<file path="config.mk">
export PLATFORM = ihp-sg13g2
export DESIGN_NAME = idct_block_ctrl
export DESIGN_NICKNAME = d
export VERILOG_FILES = /design/src/rtl/idct_block_ctrl.sv
export SDC_FILE = /design/constraint.sdc
export NUM_CORES = 1
export LEC_CHECK = 0
export BUFFER_PORTS_ARGS = -buffer_cell sg13g2_buf_2
export CORE_MARGIN = 20
export CORE_UTILIZATION = 50
export CTS_CLUSTER_SIZE = 5
export DETAILED_ROUTE_END_ITERATION = 7
export GPL_ROUTABILITY_DRIVEN = 0
export PLACE_DENSITY = 0.83
export RECOVER_POWER = 100
export SLEW_MARGIN = 20
export SYNTH_ARGS = -nofsm -noshare
export SYNTH_HDL_FRONTEND = slang
export SYNTH_SLANG_ARGS = --single-unit
export TNS_END_PERCENT = 50
</file>
<file path="constraint.sdc">
create_clock -name clk -period 1 [get_ports clk]
set_input_delay 0.1 -clock clk [delete_from_list [all_inputs] [get_ports clk]]
set_output_delay 0.1 -clock clk [all_outputs]
set_load 0.02 [all_outputs]
</file>
<file path="src/rtl/idct_block_ctrl.sv">
// Sequencer between the coefficient source and the idct2d core: loads nonzero coefficients,
// fires the core, forwards reconstructed samples tagged with a block index, and owns the quant matrix.
//
// state | meaning
// IDLE  | out of reset, waiting for idct2d to report idle
// LOAD  | accepting coefficient beats; nonzero beats are written to idct2d
// FIRE  | idct_en held until idct2d drops idct_rdy, bounded by FIRE_MAX cycles
// BUSY  | idct2d transforming; result writes forwarded
// DONE  | one-cycle block completion pulse, block index advances
module idct_block_ctrl #(
    parameter int BLK_W    = 8,
    parameter int FIRE_MAX = 4
) (
    input  logic              clk,
    input  logic              reset_n,
    input  logic              c_valid,
    output logic              c_ready,
    input  logic [5:0]        c_addr,
    input  logic [7:0]        c_data,
    input  logic              c_last,
    input  logic              qm_wren,
    input  logic [5:0]        qm_addr,
    input  logic [15:0]       qm_data,
    output logic              qm_ready,
    output logic              idct_en,
    input  logic              idct_rdy,
    output logic [5:0]        idct_iaddr,
    output logic [7:0]        idct_idata,
    output logic              idct_iwren,
    input  logic [5:0]        idct_maddr,
    output logic [15:0]       idct_mq,
    input  logic [5:0]        idct_waddr,
    input  logic [15:0]       idct_wdata,
    input  logic              idct_wwren,
    output logic              o_wren,
    output logic [BLK_W+5:0]  o_addr,
    output logic [15:0]       o_data,
    output logic              blk_done,
    output logic              err
);

    localparam int CNT_W = $clog2(FIRE_MAX + 1);

    typedef enum logic [2:0] {IDLE, LOAD, FIRE, BUSY, DONE} state_t;

    state_t             state, state_nx;
    logic [CNT_W-1:0]   fire_cnt;
    logic [BLK_W-1:0]   blk_idx;
    logic [BLK_W-1:0]   blk_tag;
    logic               fire_entry;
    logic               fire_tout;
    logic               beat_acc;
    logic [15:0]        qmem [64];

    always_comb begin
        state_nx  = state;
        c_ready   = 1'b0;
        idct_en   = 1'b0;
        blk_done  = 1'b0;
        fire_tout = 1'b0;
        case (state)
            IDLE: if (idct_rdy) state_nx = LOAD;
            LOAD: begin
                c_ready = 1'b1;
                if (c_valid && c_last) state_nx = FIRE;
            end
            FIRE: begin
                idct_en = 1'b1;
                if (!idct_rdy) begin
                    state_nx = BUSY;
                end else if (fire_cnt == '0) begin
                    fire_tout = 1'b1;
                    state_nx  = LOAD;
                end
            end
            BUSY: if (idct_rdy) state_nx = DONE;
            DONE: begin
                blk_done = 1'b1;
                state_nx = LOAD;
            end
            default: state_nx = IDLE;
        endcase
        beat_acc   = c_valid && c_ready;
        fire_entry = (state == LOAD) && (state_nx == FIRE);
    end

    always_ff @(posedge clk or negedge reset_n) begin
        if (!reset_n) begin
            state    <= IDLE;
            fire_cnt <= '0;
            blk_idx  <= '0;
            blk_tag  <= '0;
            err      <= 1'b0;
            qm_ready <= 1'b0;
        end else begin
            state    <= state_nx;
            // registered so it reads 0 while reset is held even though reset lands in IDLE
            qm_ready <= (state_nx == IDLE) || (state_nx == LOAD);
            if (fire_entry) begin
                fire_cnt <= CNT_W'(FIRE_MAX - 1);
                blk_tag  <= blk_idx;
            end else if (state == FIRE && fire_cnt != '0) begin
                fire_cnt <= fire_cnt - CNT_W'(1);
            end
            if (fire_tout) err <= 1'b1;
            if (state == DONE) blk_idx <= blk_idx + BLK_W'(1);
        end
    end

    // zero coefficients are dropped: idct2d clears its store after every block
    always_ff @(posedge clk or negedge reset_n) begin
        if (!reset_n) begin
            idct_iwren <= 1'b0;
            idct_iaddr <= '0;
            idct_idata <= '0;
        end else begin
            idct_iwren <= beat_acc && (c_data != 8'd0);
            if (beat_acc && (c_data != 8'd0)) begin
                idct_iaddr <= c_addr;
                idct_idata <= c_data;
            end
        end
    end

    always_ff @(posedge clk or negedge reset_n) begin
        if (!reset_n) begin
            o_wren <= 1'b0;
            o_addr <= '0;
            o_data <= '0;
        end else begin
            o_wren <= idct_wwren;
            if (idct_wwren) begin
                o_addr <= {blk_tag, idct_waddr};
                o_data <= idct_wdata;
            end
        end
    end

    // matrix contents deliberately survive reset
    always_ff @(posedge clk) begin
        if (qm_wren && qm_ready) qmem[qm_addr] <= qm_data;
    end

    assign idct_mq = qmem[idct_maddr];

endmodule

</file>
<file path="ihp-sg13g2_excerpts/config.mk">
# From ihp-sg13g2/config.mk (excerpt)
# A value set with ?= is a default, which the design's own settings replace.
export DONT_USE_CELLS += \
sg13g2_lgcp_1 \
sg13g2_sighold \
sg13g2_slgcp_1 \
sg13g2_dfrbp_2
export CORE_MARGIN ?= 17.5
export PLACE_DENSITY ?= 0.65
export MIN_ROUTING_LAYER    ?= Metal2
export MAX_ROUTING_LAYER    ?= Metal5
</file>
<file path="ihp-sg13g2_excerpts/tech.lef">
# From ihp-sg13g2/lef/sg13g2_tech.lef (excerpt)
LAYER Metal2
  TYPE ROUTING ;
  DIRECTION VERTICAL ;
  PITCH 0.48 ;
  WIDTH 0.20 ;
END Metal2
LAYER Metal3
  TYPE ROUTING ;
  DIRECTION HORIZONTAL ;
  PITCH 0.42 ;
  WIDTH 0.20 ;
END Metal3
LAYER Metal4
  TYPE ROUTING ;
  DIRECTION VERTICAL ;
  PITCH 0.48 ;
  WIDTH 0.20 ;
END Metal4
LAYER Metal5
  TYPE ROUTING ;
  DIRECTION HORIZONTAL ;
  PITCH 0.42 ;
  WIDTH 0.20 ;
END Metal5
# From ihp-sg13g2/lef/sg13g2_stdcell.lef (excerpt)
SITE CoreSite
  CLASS CORE ;
  SIZE 0.48 BY 3.78 ;
END CoreSite
</file>
<file path="ihp-sg13g2_excerpts/setRC.tcl">
# From ihp-sg13g2/setRC.tcl (excerpt)
# kohm/um and pF/um, for estimates until the routed wires are extracted.
set_layer_rc -layer Metal2 -resistance 2.53519E-03 -capacitance 1.69121E-04
set_layer_rc -layer Metal3 -resistance 1.54329E-03 -capacitance 1.82832E-04
set_layer_rc -layer Metal4 -resistance 6.31424E-04 -capacitance 1.66454E-04
set_layer_rc -layer Metal5 -resistance 6.84051E-04 -capacitance 8.57431E-05
set_wire_rc -signal -resistance 2.07259E-03 -capacitance 1.73072E-04
set_wire_rc -clock -resistance 2.48603E-03 -capacitance 1.44812E-04
</file>
<file path="ihp-sg13g2_excerpts/cells.lib">
/* Excerpt of the cell library that the flow read, with its values unchanged. Cells: for some kinds
   of gate, the type with the most instances after synthesis of run 1. It also covers part of the
   worst setup path after synthesis of run 1. Some of that path's arcs have their delay table, with
   only the index points near the path's slews and loads. Of an arc's conditions, only those that
   set its delay on the path are kept. Everything else is left out. */
/* ihp-sg13g2/lib/sg13g2_stdcell_typ_1p20V_25C.lib */
library (sg13g2_stdcell_typ_1p20V_25C) {
  delay_model : table_lookup;
  capacitive_load_unit (1,pf);
  leakage_power_unit : "1pW";
  time_unit : "1ns";
  voltage_unit : "1V";
  nom_temperature : 25;
  nom_voltage : 1.2;
  operating_conditions (sg13g2_stdcell_typ_1p20V_25C) {
    process : 1;
    temperature : 25;
    voltage : 1.2;
  }
  lu_table_template (TIMING_DELAY_7x7ds1) {
    variable_1 : input_net_transition;
    variable_2 : total_output_net_capacitance;
  }
  cell (sg13g2_and3_1) {
    area : 12.7008;
    pin (X) {
      direction : "output";
      function : "(A*B*C)";
      max_capacitance : 0.3;
      timing () {
        related_pin : "B";
        timing_sense : positive_unate;
        timing_type : combinational;
        cell_rise (TIMING_DELAY_7x7ds1) {
          index_1 ("0.0966, 0.174");
          index_2 ("0.001, 0.0234");
          values ( \
            "0.129781, 0.205969", \
            "0.152556, 0.230409" \
          );
        }
      }
    }
    pin (A) {
      direction : "input";
      capacitance : 0.00253572;
    }
    pin (B) {
      direction : "input";
      capacitance : 0.00251441;
    }
    pin (C) {
      direction : "input";
      capacitance : 0.00252248;
    }
  }
  cell (sg13g2_buf_2) {
    area : 9.072;
    pin (X) {
      direction : "output";
      function : "A";
      max_capacitance : 0.6;
      timing () {
        related_pin : "A";
        timing_sense : positive_unate;
        timing_type : combinational;
        cell_rise (TIMING_DELAY_7x7ds1) {
          index_1 ("0.0186, 0.0966");
          index_2 ("0.001, 0.0468, 0.078");
          values ( \
            "0.0560683, 0.126202, 0.169967", \
            "0.0935084, 0.164723, 0.20844" \
          );
        }
      }
    }
    pin (A) {
      direction : "input";
      capacitance : 0.00261926;
    }
  }
  cell (sg13g2_buf_8) {
    area : 23.5872;
    cell_leakage_power : 692.69;
    pin (X) {
      direction : "output";
      function : "A";
      max_capacitance : 2.4;
    }
    pin (A) {
      direction : "input";
      capacitance : 0.00856578;
    }
  }
  cell (sg13g2_dfrbpq_1) {
    area : 48.9888;
    cell_leakage_power : 510.516;
    pin (Q) {
      direction : "output";
      function : "IQ";
      max_capacitance : 0.3;
      timing () {
        related_pin : "CLK";
        timing_sense : non_unate;
        timing_type : rising_edge;
        cell_rise (TIMING_DELAY_7x7ds1) {
          index_1 ("0.0186, 0.0966, 0.174");
          index_2 ("0.0234, 0.039");
          values ( \
            "0.221556, 0.264872", \
            "0.259702, 0.303134", \
            "0.28525, 0.328671" \
          );
        }
      }
    }
    pin (CLK) {
      direction : "input";
      capacitance : 0.00276968;
    }
    pin (D) {
      direction : "input";
      capacitance : 0.00141962;
    }
    pin (RESET_B) {
      direction : "input";
      capacitance : 0.00508666;
    }
    ff (IQ,IQN) {
      clear : "RESET_B'";
      clocked_on : "CLK";
      next_state : "D";
    }
  }
  cell (sg13g2_mux2_1) {
    area : 18.144;
    cell_leakage_power : 246.339;
    pin (X) {
      direction : "output";
      function : "(!S*A0)+(S*A1)";
      max_capacitance : 0.3;
      timing () {
        related_pin : "S";
        timing_sense : negative_unate;
        timing_type : combinational;
        when : "(A0 * !A1)";
        cell_fall (TIMING_DELAY_7x7ds1) {
          index_1 ("0.0186, 0.0966");
          index_2 ("0.001, 0.0234, 0.039");
          values ( \
            "0.138607, 0.204684, 0.240811", \
            "0.171992, 0.237997, 0.274246" \
          );
        }
      }
    }
    pin (A0) {
      direction : "input";
      capacitance : 0.00278055;
    }
    pin (A1) {
      direction : "input";
      capacitance : 0.00288461;
    }
    pin (S) {
      direction : "input";
      capacitance : 0.00505031;
    }
  }
  cell (sg13g2_nor2_1) {
    area : 7.2576;
    cell_leakage_power : 82.9235;
    pin (Y) {
      direction : "output";
      function : "!(A+B)";
      max_capacitance : 0.3;
      timing () {
        related_pin : "A";
        timing_sense : negative_unate;
        timing_type : combinational;
        cell_rise (TIMING_DELAY_7x7ds1) {
          index_1 ("0.0186, 0.0966");
          index_2 ("0.001, 0.0234, 0.039");
          values ( \
            "0.0419479, 0.172917, 0.262696", \
            "0.0656106, 0.20404, 0.294121" \
          );
        }
      }
    }
    pin (A) {
      direction : "input";
      capacitance : 0.00304068;
    }
    pin (B) {
      direction : "input";
      capacitance : 0.00291906;
    }
  }
}
</file>
# Use of the excerpt's cells after synthesis of run 1
# synth_cell_usage
cell_type	n	area_um2
mux2_1	1101	19976.5
dfrbpq_1	1094	53593.7
buf_8	140	3302.2
nor2_1	105	762.0
buf_2	25	226.8
and3_1	9	114.3
types not in the excerpt (32)	849	15705.8
total	3323	93681.4

# Worst setup path after synthesis of run 1, arc by arc
# No wires, ideal clock.
# synth_launch
path_kind	reg-to-reg
launch_clock_arrival_ns	0.0000
# synth_path_arcs
cell_type	pins	edge_in_out	input_slew_ns	fanout	output_load_pF	arc_delay_ns	t_out_ns
dfrbpq_1	CLK -> Q	rise -> rise	0.0000	3	0.0256	0.2187	0.2187
and3_1	B -> X	rise -> rise	0.1122	1	0.0027	0.1400	0.3588
buf_2	A -> X	rise -> rise	0.0323	4	0.0120	0.0796	0.4384
nand3_1	C -> Y	rise -> fall	0.0369	1	0.0036	0.0787	0.5171
buf_4	A -> X	fall -> fall	0.0551	8	0.0243	0.0962	0.6133
nor2_1	A -> Y	fall -> rise	0.0344	1	0.0087	0.0924	0.7057
buf_8	A -> X	rise -> rise	0.0982	7	0.0393	0.1094	0.8151
buf_8	A -> X	rise -> rise	0.0362	10	0.0510	0.0840	0.8991
mux2_1	S -> X	rise -> fall	0.0392	1	0.0014	0.1487	1.0478
# synth_path_end
t_arrival_ns	1.0478
required_ns	0.8777
path_slack_ns	-0.1701

==> out/summary.txt, run 1 <==
Top FF cell, synth: dfrbpq_1
Max-cap violations: 0
Worst Max-Slew Pin Slew: 0.439 ns
Critical Path Fanout Max: 8
FF-to-FF path depth: 9
Chip height: 473 um
Crit. End Element: output pin
CTS root buf: buf_16
Kind of critical path: input pin to output pin
R2R Path End: qmem[48][5]
Sink Count: 1094
Distinct cells, synth: 38
Proportion of layout cells with a drive suffix above 1: 18.5%
Core area: 185000 sq um
Final wirelength: 291000 um
Vias in the first global route: 41276
Final Setup Violations: 1088
CP required: 0.90 ns
Post-DP Area: 114000 sq um
Hold EP: o_data[5]
#FFs+latches synth: 1094
Port-buffer cells: 137
Failing checks: fanout limit, setup timing
Final instance area: 133000 sq um
Worst-path cell chain: buf_2, buf_16, buf_16, buf_16, buf_16, buf_16, buf_8, buf_1, mux4_1, nand2_1, nand3_1, nand4_1, o21ai_1, buf_2
FMAX: 497 MHz
Worst setup SP type: input pin
Leading area contributor after synthesis: dfrbpq_1
DR WL/cell: 46.4 um
GRT Util Overall: 15.0%
Cell Pwr Density: 1110 nW/um^2
Tmin final: 2.01 ns
Syn Inst Count: 3323
Post-Place Cells: 5785
Top cell type's share of synthesized area: 57.2%
Nets: 6332
Num CTS Buffers: 268
Crit path arrival time: 1.91 ns
Number of nets with antenna violations after routing: 0
First-pass GRT wire length: 374000 um
Hold path depth: 3
R2R setup slack: -0.51 ns
VDD IR max: 16300 uV
RSZ-0062 raised after global routing: yes
Cell leakage power: 4770 nW
Via-to-Cell Ratio: 6.87
Total negative slack: -404.01 ns
Worst Hold Slack: 0.225 ns
Post-Synthesis Cell Area: 93700 sq um
Final period utilization: 201%
CTS H-tree lvls: 5
Worst-Skew Late Latency: 0.45 ns
Io pins: 138
Yosys warns: 1
Status: finished with violations
Delay-heaviest family, CP: buffers and inverters
Worst-path clk slew: 0.02 ns
Final cell count without fillers: 6272
R2r startpoint: qm_ready
Critical Path Most Common Cell: buf_16
Die width: 473 um
Site row count: 113
Slowest stage cell, crit path: o21ai_1
Crit-path max cell delay: 0.32 ns
Number of remaining DRC errors: 0
Syn avg cell area: 28.2 sq um
DR pass1 iterations: 5
Setup slack after layout: -1.01 ns
Clock Skew: 0.0132 ns
CTS tree: built
Commonest non-fill, non-tap cell in the layout: buf_1
Synth area leaders: dfrbpq_1, mux2_1, mux4_1
TAP cells: 0
Register area share after synthesis: 57.2%
Final Total Pwr: 0.148 W
Worst path buffer plus inverter count: 9
Most frequent cells in the layout: buf_1, mux2_1, dfrbpq_1
Initial detailed-routing violation count: 4625
Hold Path Origin: idct_wdata[5]
Final Hold Vio Count: 0
GR Overflow Total: 0
Initial antenna violation count: 2
Die Footprint: 224000 sq um
Tightest Hold Check Type: input pin to flip-flop
Number of max-fanout violations in the final report: 1
Bufs on Longest Clock Path: 4
Detailed-placement wirelength estimate: 160000 um
Slew headroom: 82.5%
Vias post-DR: 43093
Starting Density: 50.7%
Fin. max-slew vios: 0
Largest net degree at the start of global routing: 17
Area Growth Syn to Fin: 41.9%
[per-stage QoR]
step / setup slack [ns] / utilization (%)
2_1_floorplan: -0.140 / -
3_3_place_gp: -1.16 / 61.9
3_5_place_dp: -1.40 / 61.9
4_1_cts: -1.04 / 70.9
5_1_grt: -1.14 / 71.9
6_report: -1.01 / 71.9
[Yosys cell counts (2+ instances only)]
master and n:
a21o_1 9, a21oi_1 20, a221oi_1 20, a22oi_1 39, and2_1 8, and3_1 9, and4_1 3, buf_1 134
buf_16 4, buf_2 25, buf_4 83, buf_8 140, dfrbpq_1 1094, inv_1 9, inv_2 4, mux2_1 1101
mux4_1 255, nand2_1 48, nand2b_1 38, nand3_1 31, nand3b_1 2, nand4_1 2, nor2_1 105, nor2_2 5
nor2b_1 18, nor3_1 14, nor3_2 3, nor4_1 11, o21ai_1 62, or2_1 9, or3_1 4, or4_1 2
xnor2_1 5, xor2_1 3
[worst register-to-register path: cells and delay by family, from the launching register on]
| family | cells | stage delay (ns) |
|---|---|---|
| buf+inv | 4 | 0.50 |
| simple gates | 4 | 0.46 |
| flops | 1 | 0.23 |
| mux | 1 | 0.19 |
[worst max path at each step]
| stage | slack [ns] | from | end | depth (start not counted) |
|---|---|---|---|---|
| finish | -1.01 | idct_maddr[1] | idct_mq[9] | 14 |
| floorplan | -0.14 | idct_maddr[2] | idct_mq[2] | 7 |
| global placement | -1.16 | idct_maddr[2] | idct_mq[9] | 10 |
| detailed placement | -1.40 | idct_maddr[1] | idct_mq[9] | 14 |
| CTS | -1.04 | qmem[6][3] | idct_mq[3] | 6 |
| global route | -1.14 | qmem[55][5] | idct_mq[5] | 6 |
[registers in the layout, indices dropped and copies added (netlist names)]
signal and count:
blk_idx 8, blk_tag 8, err 1, fire_cnt 3, idct_iaddr 6, idct_idata 8
idct_iwren 1, o_addr 14, o_data 16, o_wren 1, qm_ready 1, qmem 1024
state 3
[power breakdown]
group	switching (W)	internal [W]	total [W]
Combinational	0.00808	0.00970	0.0178
Clock	0.0176	0.0397	0.0573
Sequential	0.00333	0.0695	0.0728
Total	0.0290	0.119	0.148
[repair_timing]
action / CTS / global route
pin swaps: 85 / 79
hold buffers: 68 / 0
endpoints found under the setup margin: 1060 / 1092
gates resized for setup: 254 / 191
endpoints found under the hold margin: 144 / 0
setup buffers: 102 / 55
[cells by family after synthesis]
kind of cell           Yosys count  share of synthesized area (%)
XOR/XNOR                         8                          0.124
buffers and inverters          400                           6.38
AO/OA/AOI/OAI                  150                           1.68
AND/OR/NAND/NOR                314                           2.91
flip-flops                    1094                           57.2
multiplexers                  1356                           31.7
other                            1                        0.00775
[cell type report]
class	instances	area (sq um)
clock inverters	1	5.44
flip-flops and latches	1094	53700
tie cells	1024	7430
inverters	14	92.5
clock buffers	279	12400
diodes	1	5.44
fillers	6251	51800
repair buffers	2031	24700
multi-input cells	1828	34500
[metal layers]
metal | up-vias | GRT usage (%) | wire length (um)
Metal4 | 138 | 3.01 | 40400
Metal5 | - | 0.247 | 1730
Metal1 | 18226 | - | -
Metal3 | 3613 | 20.1 | 104000
Metal2 | 21116 | 38.9 | 145000
Note: power is estimated with default switching activity, not from simulation.
==> run 2, diff against run 1 <==
--- a/config.mk
+++ b/config.mk
@@ -12,7 +12,7 @@
 export DETAILED_ROUTE_END_ITERATION = 7
 export GPL_ROUTABILITY_DRIVEN = 0
 export PLACE_DENSITY = 0.83
-export RECOVER_POWER = 100
+export RECOVER_POWER = 25
 export SLEW_MARGIN = 20
 export SYNTH_ARGS = -nofsm -noshare
 export SYNTH_HDL_FRONTEND = slang
==> run 2 against run 1 <==
Effect of this change: the run still ends with fanout limit, setup timing unresolved; die area is the same; global-route usage is the same; setup slack improved by 0.034 ns; fmax rose by 1.7%; sequential share of layout area barely moved; combinational power about the same; power hardly changed; critical path type unchanged; critical endpoint unchanged; largest power group unchanged; highest routed layer unchanged.
==> out/summary.txt, run 2 (synthesis results as in run 1) <==
Status: finished with violations
Failing checks: fanout limit, setup timing
Critical Path Fanout Max: 8 (unchanged)
Worst Max-Slew Pin Slew: 0.446 ns (+0.00722 ns)
Cell Pwr Density: 1110 nW/um^2 (about the same)
Slew headroom: 82.2% (-0.29 points)
Setup slack after layout: -0.977 ns (+0.0337 ns)
GR Overflow Total: 0 (unchanged)
Worst-Skew Late Latency: 0.45 ns (about the same)
Core area: 185000 sq um (unchanged)
Largest net degree at the start of global routing: 17 (unchanged)
VDD IR max: 16300 uV (about the same)
FMAX: 506 MHz (+1.7%)
Starting Density: 50.7% (unchanged)
Worst path buffer plus inverter count: 9 (unchanged)
CTS root buf: buf_16
Area Growth Syn to Fin: 41.9% (about the same)
Worst setup SP type: input pin
Final Core Density: 71.9% (about the same)
Tmin final: 1.98 ns (-0.0337 ns)
Number of flip-flops in the largest register: 1024 (unchanged)
Cell leakage power: 4770 nW (about the same)
Io pins: 138 (unchanged)
Initial detailed-routing violation count: 4764 (+3.0%)
Bufs on Longest Clock Path: 4 (unchanged)
Slowest stage cell, crit path: o21ai_1
Crit. End Element: output pin
Largest Register: qmem
Post-DP Area: 114000 sq um (unchanged)
Worst-path clk slew: 0.02 ns (about the same)
Site row count: 113 (unchanged)
Kind of critical path: input pin to output pin
Number of max-fanout violations in the final report: 1 (unchanged)
Worst-path cell chain: buf_2, buf_16, buf_16, buf_16, buf_16, buf_16, buf_8, buf_1, mux4_1, nand2_1, nand3_1, nand4_1, o21ai_1, buf_2
Number of remaining DRC errors: 0 (unchanged)
Critical Path Most Common Cell: buf_16
Final instance area: 133000 sq um (about the same)
Vias in the first global route: 41276 (unchanged)
CP required: 0.90 ns (about the same)
Vias post-DR: 43129 (+0.084%)
Final cell count without fillers: 6272 (unchanged)
Number of nets with antenna violations after routing: 0 (unchanged)
Nets: 6332 (unchanged)
Num CTS Buffers: 268 (unchanged)
DR WL/cell: 46.5 um (about the same)
Clock Skew: 0.0139 ns (+0.000620 ns)
GRT Util Overall: 15.0% (unchanged)
Final period utilization: 198% (-3.4 points)
Biggest registers after layout: qmem x1024, o_data x16, o_addr x14
Port-buffer cells: 137 (unchanged)
Die Footprint: 224000 sq um (unchanged)
Fin. max-slew vios: 0 (unchanged)
Final wirelength: 292000 um (about the same)
FF-to-FF path depth: 9 (unchanged)
CTS tree: built
Proportion of layout cells with a drive suffix above 1: 18.6% (+0.080 points)
Detailed-placement wirelength estimate: 160000 um (unchanged)
Chip height: 473 um (unchanged)
Commonest non-fill, non-tap cell in the layout: buf_1
Hold path depth: 3 (unchanged)
Area of the multi-input gates: 34500 sq um (unchanged)
Initial antenna violation count: 2 (unchanged)
Delay-heaviest family, CP: buffers and inverters
CTS H-tree lvls: 5 (unchanged)
Tightest Hold Check Type: input pin to flip-flop
RSZ-0062 raised after global routing: yes
Reg area: 53700 sq um (about the same)
TAP cells: 0 (unchanged)
Via-to-Cell Ratio: 6.88 (about the same)
# fillers: 6250 (-0.016%)
Stages on the worst setup path: 14 (unchanged)
Post-Place Cells: 5785 (unchanged)
Final Setup Violations: 1088 (unchanged)
Sink Count: 1094 (unchanged)
First-pass GRT wire length: 374000 um (unchanged)
Final Hold Vio Count: 0 (unchanged)
Crit path arrival time: 1.88 ns (-0.03 ns)
Die width: 473 um (unchanged)
DR pass1 iterations: 5 (unchanged)
Crit-path max cell delay: 0.32 ns (about the same)
Most frequent cells in the layout: buf_1, mux2_1, dfrbpq_1
Final Total Pwr: 0.148 W (about the same)
Max-cap violations: 0 (unchanged)
==> run 2: cell count changes in the layout (fill, tap and decap cells not counted) <==
cell      delta
buf_1        -4
dfrbpq_1     -1
dfrbpq_2     +1
buf_2        +4
==> run 2: routing by layer <==
metal / routed length (um) / global-route usage (%) / up-vias
Metal4: 40800 / 3.01 / 120
Metal3: 104000 / 20.1 / 3619
Metal2: 145000 / 38.9 / 21168
Metal5: 1600 / 0.247 / -
Metal1: - / - / 18222
==> run 2: worst paths after layout <==
check / startpoint / end / slack (ns)
worst max register to register: qm_ready / qmem[48][5] / -0.51
min in group asynchronous: reset_n / o_addr[2] / 0.34
worst max-delay path: idct_maddr[1] / idct_mq[9] / -0.98
worst min register to register: fire_cnt[2] / fire_cnt[2] / 0.29
max in group asynchronous: reset_n / o_addr[4] / 0.14
worst min-delay path: idct_wdata[5] / o_data[5] / 0.22
==> run 2: per-stage QoR <==
stage / setup slack [ns] / TNS, ns / hold WS (ns)
final: -0.977 / -406.07 / 0.224
after global placement: -1.16 / -311.83 / 0.269
after global routing: -1.14 / -479.31 / 0.0818
after CTS: -1.04 / -349.00 / 0.113
after floorplan: -0.140 / -35.75 / 0.132
after detailed placement: -1.40 / -338.99 / 0.278
==> run 2: area by class of cell <==
type	instances	area share, %
tie cells	1024	5.59
clock buffers	279	9.35
flip-flops and latches	1094	40.4
repair buffers	2031	18.6
inverters	14	0.0696
diodes	1	0.00410
clock inverters	1	0.00410
multi-input cells	1828	26.0
==> run 2: tightest hold or removal path, delay by kind of cell <==
| kind | cells | cell delay, ns |
|---|---|---|
| buf+inv | 2 | 0.41 |
| mux | 1 | 0.08 |
==> run 2: where the power goes <==
group / internal (W) / switching [W]
combinational: 0.00971 / 0.00809
clock: 0.0397 / 0.0176
sequential: 0.0695 / 0.00334
total: 0.119 / 0.0291
==> run 2: timing repair <==
| item | CTS | global route |
|---|---|---|
| setup endpoints to repair | 1060 | 1092 |
| setup buffers | 102 | 55 |
| hold buffers | 68 | 0 |
| endpoints found under the hold margin | 144 | 0 |
| cloned | 0 | 0 |
| pin swaps | 85 | 79 |
| gates resized for setup | 254 | 191 |
